$ cat src/rtl/panel_controller.sv
// Front-panel controller: multiplexes 8 LEDs over 4 blanked column drivers and
// debounces the four active-low panel buttons into run-control state for the core.
module panel_controller #(
  parameter int COLUMN_TICKS     = 4096,
  parameter int BLANK_TICKS      = 256,
  parameter int SAMPLE_TICKS     = 65536,
  parameter int DEBOUNCE_SAMPLES = 4
) (
  input  logic        raw_clk,
  input  logic        reset,
  input  logic [31:0] display_data,
  output logic [7:0]  leds,
  output logic [3:0]  column,
  input  logic        button_reset_n,
  input  logic        button_halt_n,
  input  logic        button_program_select_n,
  input  logic        button_0_n,
  output logic [3:0]  buttons_level,
  output logic [3:0]  buttons_pressed,
  output logic        cpu_reset,
  output logic        halted,
  output logic [1:0]  program_select,
  output logic [2:0]  dbg_scan_o
);

  localparam int MAX_TICKS = (COLUMN_TICKS > BLANK_TICKS) ? COLUMN_TICKS : BLANK_TICKS;
  localparam int CNT_W     = (MAX_TICKS > 1) ? $clog2(MAX_TICKS) : 1;
  localparam int PRE_W     = (SAMPLE_TICKS > 1) ? $clog2(SAMPLE_TICKS) : 1;
  localparam logic [CNT_W-1:0] SHOW_LAST  = CNT_W'(COLUMN_TICKS - 1);
  localparam logic [CNT_W-1:0] BLANK_LAST = CNT_W'(BLANK_TICKS - 1);
  localparam logic [PRE_W-1:0] PRE_LAST   = PRE_W'(SAMPLE_TICKS - 1);

  typedef enum logic {SHOW = 1'b0, BLANK = 1'b1} scan_state_e;

  scan_state_e      state_q, state_d;
  logic [1:0]       col_q, col_d, col_inc;
  logic [CNT_W-1:0] cnt_q, cnt_d;
  logic             start_q, start_d;
  logic [3:0]       column_q, column_d;
  logic [7:0]       leds_q, leds_d;

  assign col_inc = col_q + 2'd1;

  // start_q marks the SHOW entry for column 0 that follows reset release.
  always_comb begin
    state_d  = state_q;
    col_d    = col_q;
    cnt_d    = cnt_q;
    start_d  = start_q;
    column_d = column_q;
    leds_d   = leds_q;
    if (start_q) begin
      start_d  = 1'b0;
      column_d = ~(4'b0001 << col_q);
      leds_d   = display_data[{col_q, 3'b000} +: 8];
    end else begin
      case (state_q)
        SHOW: begin
          if (cnt_q == SHOW_LAST) begin
            state_d  = BLANK;
            cnt_d    = '0;
            column_d = 4'b1111;
            leds_d   = 8'h00;
          end else begin
            cnt_d = cnt_q + CNT_W'(1);
          end
        end
        BLANK: begin
          if (cnt_q == BLANK_LAST) begin
            state_d  = SHOW;
            cnt_d    = '0;
            col_d    = col_inc;
            column_d = ~(4'b0001 << col_inc);
            leds_d   = display_data[{col_inc, 3'b000} +: 8];
          end else begin
            cnt_d = cnt_q + CNT_W'(1);
          end
        end
        default: state_d = SHOW;
      endcase
    end
  end

  always_ff @(posedge raw_clk or posedge reset) begin
    if (reset) begin
      state_q  <= SHOW;
      col_q    <= 2'd0;
      cnt_q    <= '0;
      start_q  <= 1'b1;
      column_q <= 4'b1111;
      leds_q   <= 8'h00;
    end else begin
      state_q  <= state_d;
      col_q    <= col_d;
      cnt_q    <= cnt_d;
      start_q  <= start_d;
      column_q <= column_d;
      leds_q   <= leds_d;
    end
  end

  // Bit order everywhere: {button_0, program_select, halt, reset}.
  logic [3:0]                  pins_n;
  logic [3:0]                  sync1_q, sync2_q, btn;
  logic [PRE_W-1:0]            pre_q, pre_d;
  logic                        sample_tick;
  logic [DEBOUNCE_SAMPLES-1:0] hist_q [4];
  logic [DEBOUNCE_SAMPLES-1:0] hist_d [4];
  logic [3:0]                  level_q, level_d, pressed_q, pressed_d;
  logic                        halted_q, halted_d;
  logic [1:0]                  prog_q, prog_d;

  assign pins_n      = {button_0_n, button_program_select_n, button_halt_n, button_reset_n};
  assign btn         = ~sync2_q;
  assign sample_tick = (pre_q == PRE_LAST);

  always_comb begin
    pre_d   = sample_tick ? '0 : pre_q + PRE_W'(1);
    hist_d  = hist_q;
    level_d = level_q;
    for (int i = 0; i < 4; i++) begin
      if (sample_tick) hist_d[i] = {hist_q[i][DEBOUNCE_SAMPLES-2:0], btn[i]};
      if ((&hist_q[i]) && !level_q[i]) level_d[i] = 1'b1;
      else if ((~|hist_q[i]) && level_q[i]) level_d[i] = 1'b0;
    end
    pressed_d = level_d & ~level_q;
  end

  // A reset-button press overrides a simultaneous halt toggle.
  always_comb begin
    halted_d = halted_q;
    prog_d   = prog_q;
    if (pressed_q[0]) halted_d = 1'b0;
    else if (pressed_q[1]) halted_d = ~halted_q;
    if (pressed_q[2]) prog_d = prog_q + 2'd1;
  end

  always_ff @(posedge raw_clk or posedge reset) begin
    if (reset) begin
      sync1_q   <= 4'b1111;
      sync2_q   <= 4'b1111;
      pre_q     <= '0;
      for (int i = 0; i < 4; i++) hist_q[i] <= '0;
      level_q   <= 4'b0000;
      pressed_q <= 4'b0000;
      halted_q  <= 1'b0;
      prog_q    <= 2'd0;
    end else begin
      sync1_q   <= pins_n;
      sync2_q   <= sync1_q;
      pre_q     <= pre_d;
      hist_q    <= hist_d;
      level_q   <= level_d;
      pressed_q <= pressed_d;
      halted_q  <= halted_d;
      prog_q    <= prog_d;
    end
  end

  assign leds            = leds_q;
  assign column          = column_q;
  assign buttons_level   = level_q;
  assign buttons_pressed = pressed_q;
  assign halted          = halted_q;
  assign program_select  = prog_q;
  assign cpu_reset       = reset | level_q[0];
  assign dbg_scan_o      = {state_q, col_q};

endmodule

$ cat config.mk
export PLATFORM = asap7
export DESIGN_NAME = panel_controller
export DESIGN_NICKNAME = d
export VERILOG_FILES = /design/src/rtl/panel_controller.sv
export SDC_FILE = /design/constraint.sdc
export NUM_CORES = 1
export LEC_CHECK = 0
export ABC_AREA = 1
export BUFFER_PORTS_ARGS = -buffer_cell BUFx2_ASAP7_75t_R
export CORE_MARGIN = 1
export CORE_UTILIZATION = 30
export CORNER = TC
export CTS_BUF_LIST = BUFx4_ASAP7_75t_R BUFx8_ASAP7_75t_R
export DETAILED_ROUTE_END_ITERATION = 6
export RECOVER_POWER = 25
export SLEW_MARGIN = 25
export SYNTH_ARGS = -nofsm -noshare
export SYNTH_HDL_FRONTEND = slang
export SYNTH_SLANG_ARGS = --single-unit
$ cat constraint.sdc
# times in ps, capacitances in fF
create_clock -name raw_clk -period 465 [get_ports raw_clk]
set_input_delay 93 -clock raw_clk [delete_from_list [all_inputs] [get_ports raw_clk]]
set_output_delay 93 -clock raw_clk [all_outputs]
set_load 3 [all_outputs]
* After elaboration in Yosys (flattened, before gate mapping)
Index checks and enable logic that the tools add are counted.
Storage, ports and cells: bits in registers 79, input bits 38, output and inout bits 27
Operators by class: $add $sub $neg 4, eq/ne operators 5, shifts and indexed selects 4, multiplexer cells 25, bitwise operators 9, reduce and logical (&&, ||, !) cells 27
Operators by type and width (number):
- 32-bit by 6-bit variable part select with 8-bit output | 2
- 12-bit two-way mux | 2
- 8-bit two-way mux | 3
- 12-bit case mux with 2 select lines | 1
- 16-bit by 1-bit adder with 16-bit output, second input constant | 1
- 16-bit == test, second input constant | 1
- 16-bit two-way mux | 1
- 4-bit inverter | 4
- 8-bit case mux with 2 select lines | 1
- 4-bit AND reduction | 4
- 4-bit OR reduction | 4
- 12-bit by 1-bit adder with 12-bit output, second input constant | 1
- 12-bit == test, second input constant | 1
- 12-bit by 8-bit == test with 1-bit output, second input constant | 1
- 1-bit two-way mux | 12
- 4-bit two-way mux | 3
- 1-bit logical AND | 8
- 1-bit logical NOT | 8
- 4-bit case mux with 2 select lines | 1
- 1-bit by 2-bit left shift with 4-bit output, first input constant | 2
- 2-bit by 1-bit adder with 2-bit output, second input constant | 2
- 4-bit AND | 1
- 3-bit by 1-bit != test with 1-bit output, second input constant | 1
- 3-bit != test, second input constant | 1
- other kinds (6) | 8

* Depth between registers and ports, before layout
Gate-level depths: netlist (run 1).
depth after elaboration 6, gate-level depth with buffers 8

* Least setup slack after synthesis (run 1)
Ideal clock, no wire load.
path type input to output, start in reset, end out cpu_reset, data arrival time 409.7 ps, data required time 372.0 ps, slack -37.7 ps, stages 2, buffers on the path 0, cells stage by stage INVx1 NAND2x1
Between the ends: word-level cells in the longest chain between the ends 1
Ends and longest elaborated chain:
- from (decl) | line 10 | input logic reset,
- 1-bit OR | line 166 | assign cpu_reset = reset | level_q[0];
- to (decl) | line 20 | output logic cpu_reset,
Every way passes these cells.

==> reports/qor.txt, run 1 <==
Antenna Nets Post-Route: 0
Clk sinks: 79
Synth warn: 1
RSZ-0062 raised after global routing: no
Cell Count, Final, Fillers Out: 669
M3 Use GR: 10.6%
Pre-antenna DRT Iters: 3
Final setup viols: 0
CP cell instances: BUFx2, INVx1, BUFx2
M4 Usage GRT: 2.38%
Chip height: 16.6 um
Setup crit end kind: async pin
Top_reg_cell synth: DFFASRHQNx1
Cell area after layout: 75.6 um^2
Placed instance area: 74.1 um^2
Hpwl dp: 850 um
Synth Cell Area: 63.8 um^2
Final hold vios: 0
Total grt overflow: 0
Layout Nets: 597
Path type of the worst setup path: in2async
IO Count: 65
Worst Skew: 4.96 ps
Max Root-Sink Buffers: 2
CTS root buffer: BUFx4
Min cycle time layout: 341 ps
Pleak: 51.6 nW
Flip-flop and latch area: 29.9 um^2
Multi-input logic area: 29.2 um^2
Cell with the most instances after synthesis: DFFASRHQNx1
Die footprint: 275 um^2
Total CTS buffers: 9
Fin Setup TNS: 0 ps
Failing checks: slew limit
Top cells by instance count after synthesis: DFFASRHQNx1, OAI21x1, INVx1
Slew @ Worst Pin: 327 ps
Maxcap violations: 0
Min-Delay Path Class: in2reg
Status: complete, but fails checks
Most frequent CP cell: BUFx2
Die X: 16.6 um
Slew Viols, Final: 26
Total number of vias: 3860
Critical path arrival: 365 ps
Wire per inst: 1.62 um
Worst-path clk slew: 26 ps
Synth async-reset ratio: 100%
GPL Wtd Cong: 0.549
Layout fillers: 1017
Period utilization: 73.3%
Drt total wl: 1090 um
Leading area contributor after synthesis: DFFASRHQNx1
Setup Buffers After CTS: 0
Remaining DRCs: 0
Total power: 0.000348 W
Slowest-stage cell, CP: BUFx2
Peak VDD IR: 0.00149 V
Share of cells above drive strength 1: 24.0%
Placed cell count: 654
Syn_area_per_cell: 0.154 um^2
M2 Track Usage GR: 10.8%
CP Launch Type: primary input
Post-CTS Resized: 0
Core Area: 208 um^2
Cell count after synthesis: 413
Initial Util: 30.7%
Hold-fix buffers, CTS: 0
N_diodes: 0
Sequential share of the synthesized area: 47.0%
Pwr dens: 4600 mW/mm^2
Cell Rows: 53
CTS tree: done
CP max stage delay: 140 ps
Area share of the largest cell type after synthesis: 47.0%
Synth top area cells: DFFASRHQNx1, OAI21x1, XOR2x2
First-pass GRT wire length: 1850 um
Maximum clock rate: 2930 MHz
Worst EP required: 489 ps
Rel. slew slack: -2.27%
GR peak layer: M2
Final core utilization: 36.4%
Gr usage total: 5.15%
Max FO, Critical Path: 64
H-tree levels: 3
Area grow syn2layout: 18.5%
DR iter-0 viols: 42
Yosys cell types: 34
Largest net degree at the start of global routing: 65
#FFs+latches synth: 79
Number of global-route vias before repair: 3936
Buffers on Ports: 64
Vias per cell: 5.77
Later-pin clock latency in the skew report: 65 ps
where the power goes:
group / internal (W) / switching [W] / leakage [nW]
sequential: 0.000146 / 0.0000144 / 12.2
combinational: 0.0000270 / 0.0000358 / 37.5
clock: 0.0000536 / 0.0000711 / 1.99
placed cells by master, fill, tap and decap left out, drive strengths merged:
| master | n |
|---|---|
| INV | 78 |
| TIELO | 1 |
| AND3 | 2 |
| DFFASRHQN | 79 |
| OR3 | 1 |
| AO21 | 10 |
| AOI21 | 7 |
| OR4 | 4 |
| NOR3 | 4 |
| AND4 | 1 |
| OA21 | 5 |
| BUF | 77 |
| OAI21 | 77 |
| XNOR2 | 1 |
| OR2 | 1 |
| NAND3 | 21 |
| XOR2 | 22 |
| AND2 | 3 |
| TIEHI | 79 |
| AND5 | 4 |
| NOR2 | 42 |
| NAND2 | 44 |
path summary, 6_finish.rpt:
check / startpoint / end / slack, ps / cells past startpoint
worst max-delay path: reset / column[2] / 124 / 3
worst min-delay path: button_halt_n / sync1_q[1] / 25 / 1
worst max register to register: start_q / leds[3] / 147 / 4
worst min register to register: sync1_q[3] / sync2_q[3] / 46 / 1
max in group raw_clk: reset / cpu_reset / 144 / 4
min in group asynchronous: reset / pre_q[3] / 61 / 2
stage by stage:
step	setup slack, ps	hold slack, ps
2_1_floorplan	104	46.6
3_3_place_gp	160	47.0
3_5_place_dp	156	47.7
4_1_cts	149	23.6
5_1_grt	116	19.2
6_report	124	24.7
state kept, by name, indices dropped and copies added (netlist names), 8 cells and up:
| name | cells |
|---|---|
| cnt_q | 12 |
| hist_q | 16 |
| leds | 8 |
| pre_q | 16 |
critical path, delay by kind of cell:
family,cells,cell delay [ps]
buf+inv,3,225
kinds of logic (layout without fill, tap and decap cells):
kind of cell | count (synthesis) | count (layout) | share of synthesized area, %
xor+xnor | 23 | 23 | 5.78
buf+inv | 83 | 155 | 7.11
other cells | 2 | 80 | 0.137
simple gates | 127 | 127 | 22.5
compound gates | 99 | 99 | 17.5
flops | 79 | 79 | 47.0
cell type report:
class | count | area share (%)
flip-flops and latches | 79 | 39.6
multi-input cells | 249 | 38.6
repair buffers | 66 | 6.38
tie cells | 80 | 4.63
inverters | 74 | 4.49
well taps | 106 | 4.09
clock buffers | 11 | 1.68
clock inverters | 4 | 0.482
per-layer routing:
metal  routed length (um)  share of wire (%)  up-vias
M7                      0                  0        -
M6                      0                  0        0
M5                     29                2.7        0
M4                     74                6.8       41
M3                    562                 52      135
M2                    420                 39     2170
M1                      -                  -     1514
Power figures use the tool's default switching activity.
==> run 2: changes to the inputs <==
ABC_AREA = 0   (was 1)
clock period = 351 ps   (was 465 ps; I/O delays follow)
==> run 2 against run 1 <==
  * Clock-buffer cell count shrank 1
  * Register-to-register slack lost 120 ps
  * Critical path depth grew 3
  * Utilization grew 0.82 points
  * Synthesized cell count shrank 23%
  * The run still ends with slew limit unresolved
  * Final cell count shrank 15%
  * Sequential cell count is the same
  * Global-route usage is essentially flat
  * Combinational power grew 7.5%
  * Largest cell class unchanged
  * Area after synthesis shrank 17%
  * Via count shrank 13%
  * Critical endpoint is now hist_q[0]
==> reports/qor.txt, run 2 <==
Vias per cell: 5.93
Syn_area_per_cell: 0.168 um^2
CTS root buffer: BUFx4
GPL Wtd Cong: 0.532
R2R cell count: 6
Later-pin clock latency in the skew report: 65 ps
Max FO, Critical Path: 10
Chip height: 15.3 um
Top_reg_cell synth: DFFASRHQNx1
Failing checks: slew limit
Share of cells above drive strength 1: 33.1%
Die X: 15.3 um
Worst Skew: 4.14 ps
Period utilization: 93.3%
Layout Nets: 504
Area share of the largest cell type after synthesis: 56.3%
First-pass GRT wire length: 1510 um
Worst-path clk slew: 24 ps
#FFs+latches synth: 79
Maximum clock rate: 3050 MHz
Fin Setup TNS: 0 ps
Total number of vias: 3374
N_diodes: 0
Synth top area cells: DFFASRHQNx1, XOR2x2, OR3x1
CP max stage delay: 81 ps
Buffers on Ports: 64
Maxcap violations: 0
Worst EP required: 398 ps
Drt total wl: 930 um
Clock power frac: 35.1%
Status: complete, but fails checks
CP cell instances: OR5x1, OR4x1, OR3x1, BUFx3, NAND2x1, OA21x2
Reg2Reg Setup Slack: 24 ps
Int Power: 0.000290 W
Min-Delay Path Class: in2reg
Psw: 0.000140 W
Antenna Nets Post-Route: 0
Setup crit end kind: flip-flop
Total power: 0.000430 W
Final setup viols: 0
Top Registers: hist_q x16, pre_q x16, cnt_q x12
Most frequent cells in the layout: DFFASRHQNx1, TIEHIx1, BUFx2
Total grt overflow: 0
Gr usage total: 5.13%
M3 WL: 461 um
Wl on M2: 345 um
Peak VDD IR: 0.00210 V
Pre-antenna DRT Iters: 3
Clk sinks: 79
Remaining DRCs: 0
Slew Viols, Final: 80
Final core utilization: 37.2%
Top cells by instance count after synthesis: DFFASRHQNx1, INVx1, OR3x1
IO Count: 65
Total CTS buffers: 9
Synth Cell Area: 53.2 um^2
Critical path arrival: 375 ps
Slowest-stage cell, CP: DFFASRHQNx1
Synth async-reset ratio: 100%
Post-CTS Resized: 0
M4 WL: 90 um
Final hold vios: 0
RSZ-0062 raised after global routing: no
Largest net degree at the start of global routing: 80
Cell with the most instances after synthesis: DFFASRHQNx1
Switching share of power: 32.5%
Initial Util: 30.3%
Pwr dens: 6570 mW/mm^2
Reg2reg end: hist_q[0]
Rel. slew slack: -13.6%
Cell count after synthesis: 316
Path type of the worst setup path: reg2reg
Seq pwr share: 49.2%
Pleak: 44.2 nW
CP Capture Point: hist_q[0]
Critical path origin: pre_q[0]
Logic gate share of total power: 15.7%
Area grow syn2layout: 22.8%
DR iter-0 viols: 95
Hpwl dp: 669 um
Die footprint: 235 um^2
Wire per inst: 1.63 um
CP Launch Type: flip-flop
Leading area contributor after synthesis: DFFASRHQNx1
Min cycle time layout: 327 ps
Core Area: 176 um^2
Synth warn: 1
RR Startpoint: pre_q[0]
Number of global-route vias before repair: 3348
CTS tree: done
Max Root-Sink Buffers: 2
Cell Rows: 49
Sequential share of the synthesized area: 56.3%
Slew @ Worst Pin: 364 ps
H-tree levels: 3
Yosys cell types: 27
-- run 2: changes by cell type in the layout (fill, tap and decap cells not counted), sizes merged, moves of 21 or more --
cell   previous run  this run
INV              78        47
NAND2            44         7
NAND3            21         0
NOR2             42        10
OAI21            77        10
OR3               1        28
-- run 2: layout make-up --
type,instances,area [um^2]
inverters,41,1.79
well taps,98,2.86
repair buffers,73,5.38
clock buffers,10,1.02
fillers,812,110
flip-flops and latches,79,29.9
multi-input cells,182,20.4
clock inverters,6,0.437
tie cells,80,3.50
-- run 2: worst min path at each step --
stage                              start          to  slack, ps  cells past startpoint
after floorplan               sync1_q[0]  sync2_q[0]         47                      1
after global placement        sync1_q[1]  sync2_q[1]         47                      1
after detailed placement      sync1_q[1]  sync2_q[1]         48                      1
after CTS                  button_halt_n  sync1_q[1]          1                      1
after global routing      button_reset_n  sync1_q[0]         15                      2
final                      button_halt_n  sync1_q[1]         21                      2
-- run 2: power groups by stage --
stage | Clock [W] | Sequential [W] | Combinational (W)
2_1_floorplan | 0 | 0.000215 | 0.0000521
4_1_cts | 0.000155 | 0.000211 | 0.0000679
3_5_place_dp | 0 | 0.000216 | 0.0000679
3_3_place_gp | 0 | 0.000216 | 0.0000666
6_report | 0.000151 | 0.000211 | 0.0000676
5_1_grt | 0.000164 | 0.000212 | 0.0000712
-- run 2: cells by family after synthesis --
logic type      count (synthesis)  share of synthesized area [%]
buf+inv                        53                           5.18
flops                          79                           56.3
other cells                     2                          0.164
compound gates                 67                           15.5
simple gates                   90                           15.3
xor+xnor                       25                           7.53
-- run 2: stage by stage --
stage                     hold slack, ps  setup slack [ps]  instances  area (um^2)
after floorplan                     46.6              36.1        394         56.6
after global placement              47.1              34.9        549         63.8
after detailed placement            47.7              31.4        549         63.8
after CTS                           1.42              25.1        565         65.2
after global routing                15.0              15.5        569         65.4
final                               21.0              23.6        569         65.4
-- run 2: what timing repair did --
action	in CTS	in global routing
hold buffers	0	4
hold endpoints to repair	0	4
setup buffers	0	0
-- run 2: metal layers --
layer	share of wire (%)	global-route usage (%)	vias to the layer above
M1	-	-	1285
M7	0	0	-
M5	3.4	1.90	0
M3	50	10.0	161
M6	0	0	0
M4	9.7	3.10	37
M2	37	10.3	1891
-- run 2: worst max-delay path, delay by kind of cell, from the launching register on --
kind	cells	cell delay, ps
buf+inv	1	31
compound gates	1	23
flops	1	81
simple gates	4	173
==> run 3: changes to the inputs <==
clock period = 310 ps   (was 351 ps; I/O delays follow)
==> run 3 against run 2 <==
  * The run still ends with slew limit unresolved
  * Via count increased by 2.1%
  * Design area increased by 2.3%
  * Global-route usage up 0.19 points
  * Clock skew decreased by 0.35 ps
  * Non-clock buffer count rose by 13
  * Critical path type unchanged
  * Critical endpoint unchanged
  * Highest routed layer unchanged
==> reports/qor.txt, run 3 (same netlist as run 2, synthesis figures left out) <==
GPL Wtd Cong: 0.518
Hpwl dp: 677 um
Failing checks: slew limit
N_diodes: 0
Worst EP required: 357 ps
Final setup margin: 10.2 ps
Wl on M2: 380 um
Most frequent cells in the layout: DFFASRHQNx1, TIEHIx1, BUFx2
WHS Path Cells: 2
Flip-flop and latch area: 29.9 um^2
DR iter-0 viols: 55
Vias per cell: 5.92
Total number of vias: 3444
Pre-antenna DRT Iters: 3
Pleak: 47.2 nW
RR Startpoint: pre_q[3]
DP Worst Slack: 12.8 ps
Status: complete, but fails checks
CP Launch Type: flip-flop
Die footprint: 235 um^2
Wire per inst: 1.62 um
Min-Delay Path Class: in2reg
R2R cell count: 6
CTS root buffer: BUFx4
Total grt overflow: 0
Slew @ Worst Pin: 370 ps
H-tree levels: 3
Die X: 15.3 um
Share of cells above drive strength 1: 34.9%
IO Count: 65
Final hold vios: 0
Hold endpoint: sync1_q[2]
Path type of the worst setup path: reg2reg
Reg2Reg Setup Slack: 10 ps
Total power: 0.000514 W
Rel. slew slack: -15.6%
Number of global-route vias before repair: 3434
Initial Util: 30.3%
Core Area: 176 um^2
Worst-path clk slew: 23 ps
Worst Skew: 3.79 ps
Cell Rows: 49
Clk sinks: 79
Setup crit end kind: flip-flop
Maxcap violations: 0
Multi-input logic area: 20.4 um^2
Top Registers: hist_q x16, pre_q x16, cnt_q x12
Critical path arrival: 347 ps
Maximum clock rate: 3340 MHz
Buffers on Ports: 64
First-pass GRT wire length: 1570 um
Antenna Nets Post-Route: 0
Final setup viols: 0
Max Root-Sink Buffers: 2
M4 WL: 88 um
Critical hold path startpoint: button_program_select_n
Area grow syn2layout: 25.6%
Post-CTS Resized: 0
Total CTS buffers: 9
Reg2reg end: hist_q[0]
Drt total wl: 943 um
Peak VDD IR: 0.00190 V
Chip height: 15.3 um
Max FO, Critical Path: 20
Layout Nets: 517
Gr usage total: 5.32%
CTS tree: done
M3 WL: 443 um
Period utilization: 96.7%
DR top layer: M5
Min cycle time layout: 300 ps
Layout fillers: 854
Largest net degree at the start of global routing: 80
Slew Viols, Final: 80
Later-pin clock latency in the skew report: 64 ps
Remaining DRCs: 0
Pwr dens: 7690 mW/mm^2
-- run 3: changes by cell type in the layout (fill, tap and decap cells not counted) --
cell,before,now
BUFx6f,0,1
INVx4,1,0
BUFx3,4,16
INVx2,3,2
INVx5,1,0
BUFx8,0,3
-- run 3: power by group --
part	internal, W	total, W	switching, W
combinational	0.0000448	0.0000856	0.0000407
clock	0.0000928	0.000191	0.0000987
sequential	0.000223	0.000237	0.0000134
total	0.000361	0.000514	0.000153
-- run 3: what timing repair did --
item	CTS	global route
setup endpoints to repair	0	4
setup buffers	0	2
hold buffers	4	0
hold endpoints to repair	4	0
-- run 3: cell type report --
class                      instances  area share (%)
clock buffer                      13            2.31
clock inverter                     3           0.284
inverter                          41            2.68
multi-input combinational        182            30.6
sequential                        79            44.8
tap                               98            4.28
tie                               80            5.24
timing repair buffer              86            9.84
-- run 3: how the worst max path moves through the flow --
stage,slack [ps],startpoint,depth (start not counted),to
after detailed placement,13,pre_q[10],6,hist_q[0]
after global placement,15,pre_q[10],6,hist_q[0]
after floorplan,11,pre_q[0],6,hist_q[0]
after global routing,-0.1,pre_q[11],6,hist_q[0]
after CTS,8,pre_q[10],6,hist_q[0]
final,10,pre_q[3],6,hist_q[0]
-- run 3: layer usage --
layer / track usage (%) / vias up
M7: 0 / -
M6: 0 / 0
M5: 1.67 / 0
M4: 3.08 / 40
M3: 9.88 / 150
M2: 11.7 / 1943
M1: - / 1311
-- run 3: through the flow --
stage / TNS, ps / util [%] / area (um^2) / instances / hold WS (ps)
after detailed placement: 0 / 36.9 / 64.8 / 560 / 47.8
after global placement: 0 / 36.9 / 64.8 / 560 / 47.1
final: 0 / 38.0 / 66.8 / 582 / 13.9
after CTS: 0 / 38.0 / 66.8 / 580 / 10.8
after global routing: -0.124 / 38.0 / 66.8 / 582 / 7.05
after floorplan: 0 / - / 56.6 / 394 / 46.6
-- run 3: critical path, stage by stage, from the launching register on --
cell         delay, ps
DFFASRHQNx1         66
OR5x1               55
OR4x1               53
OR3x1               37
BUFx6f              30
NAND2x1             15
OA21x2              23
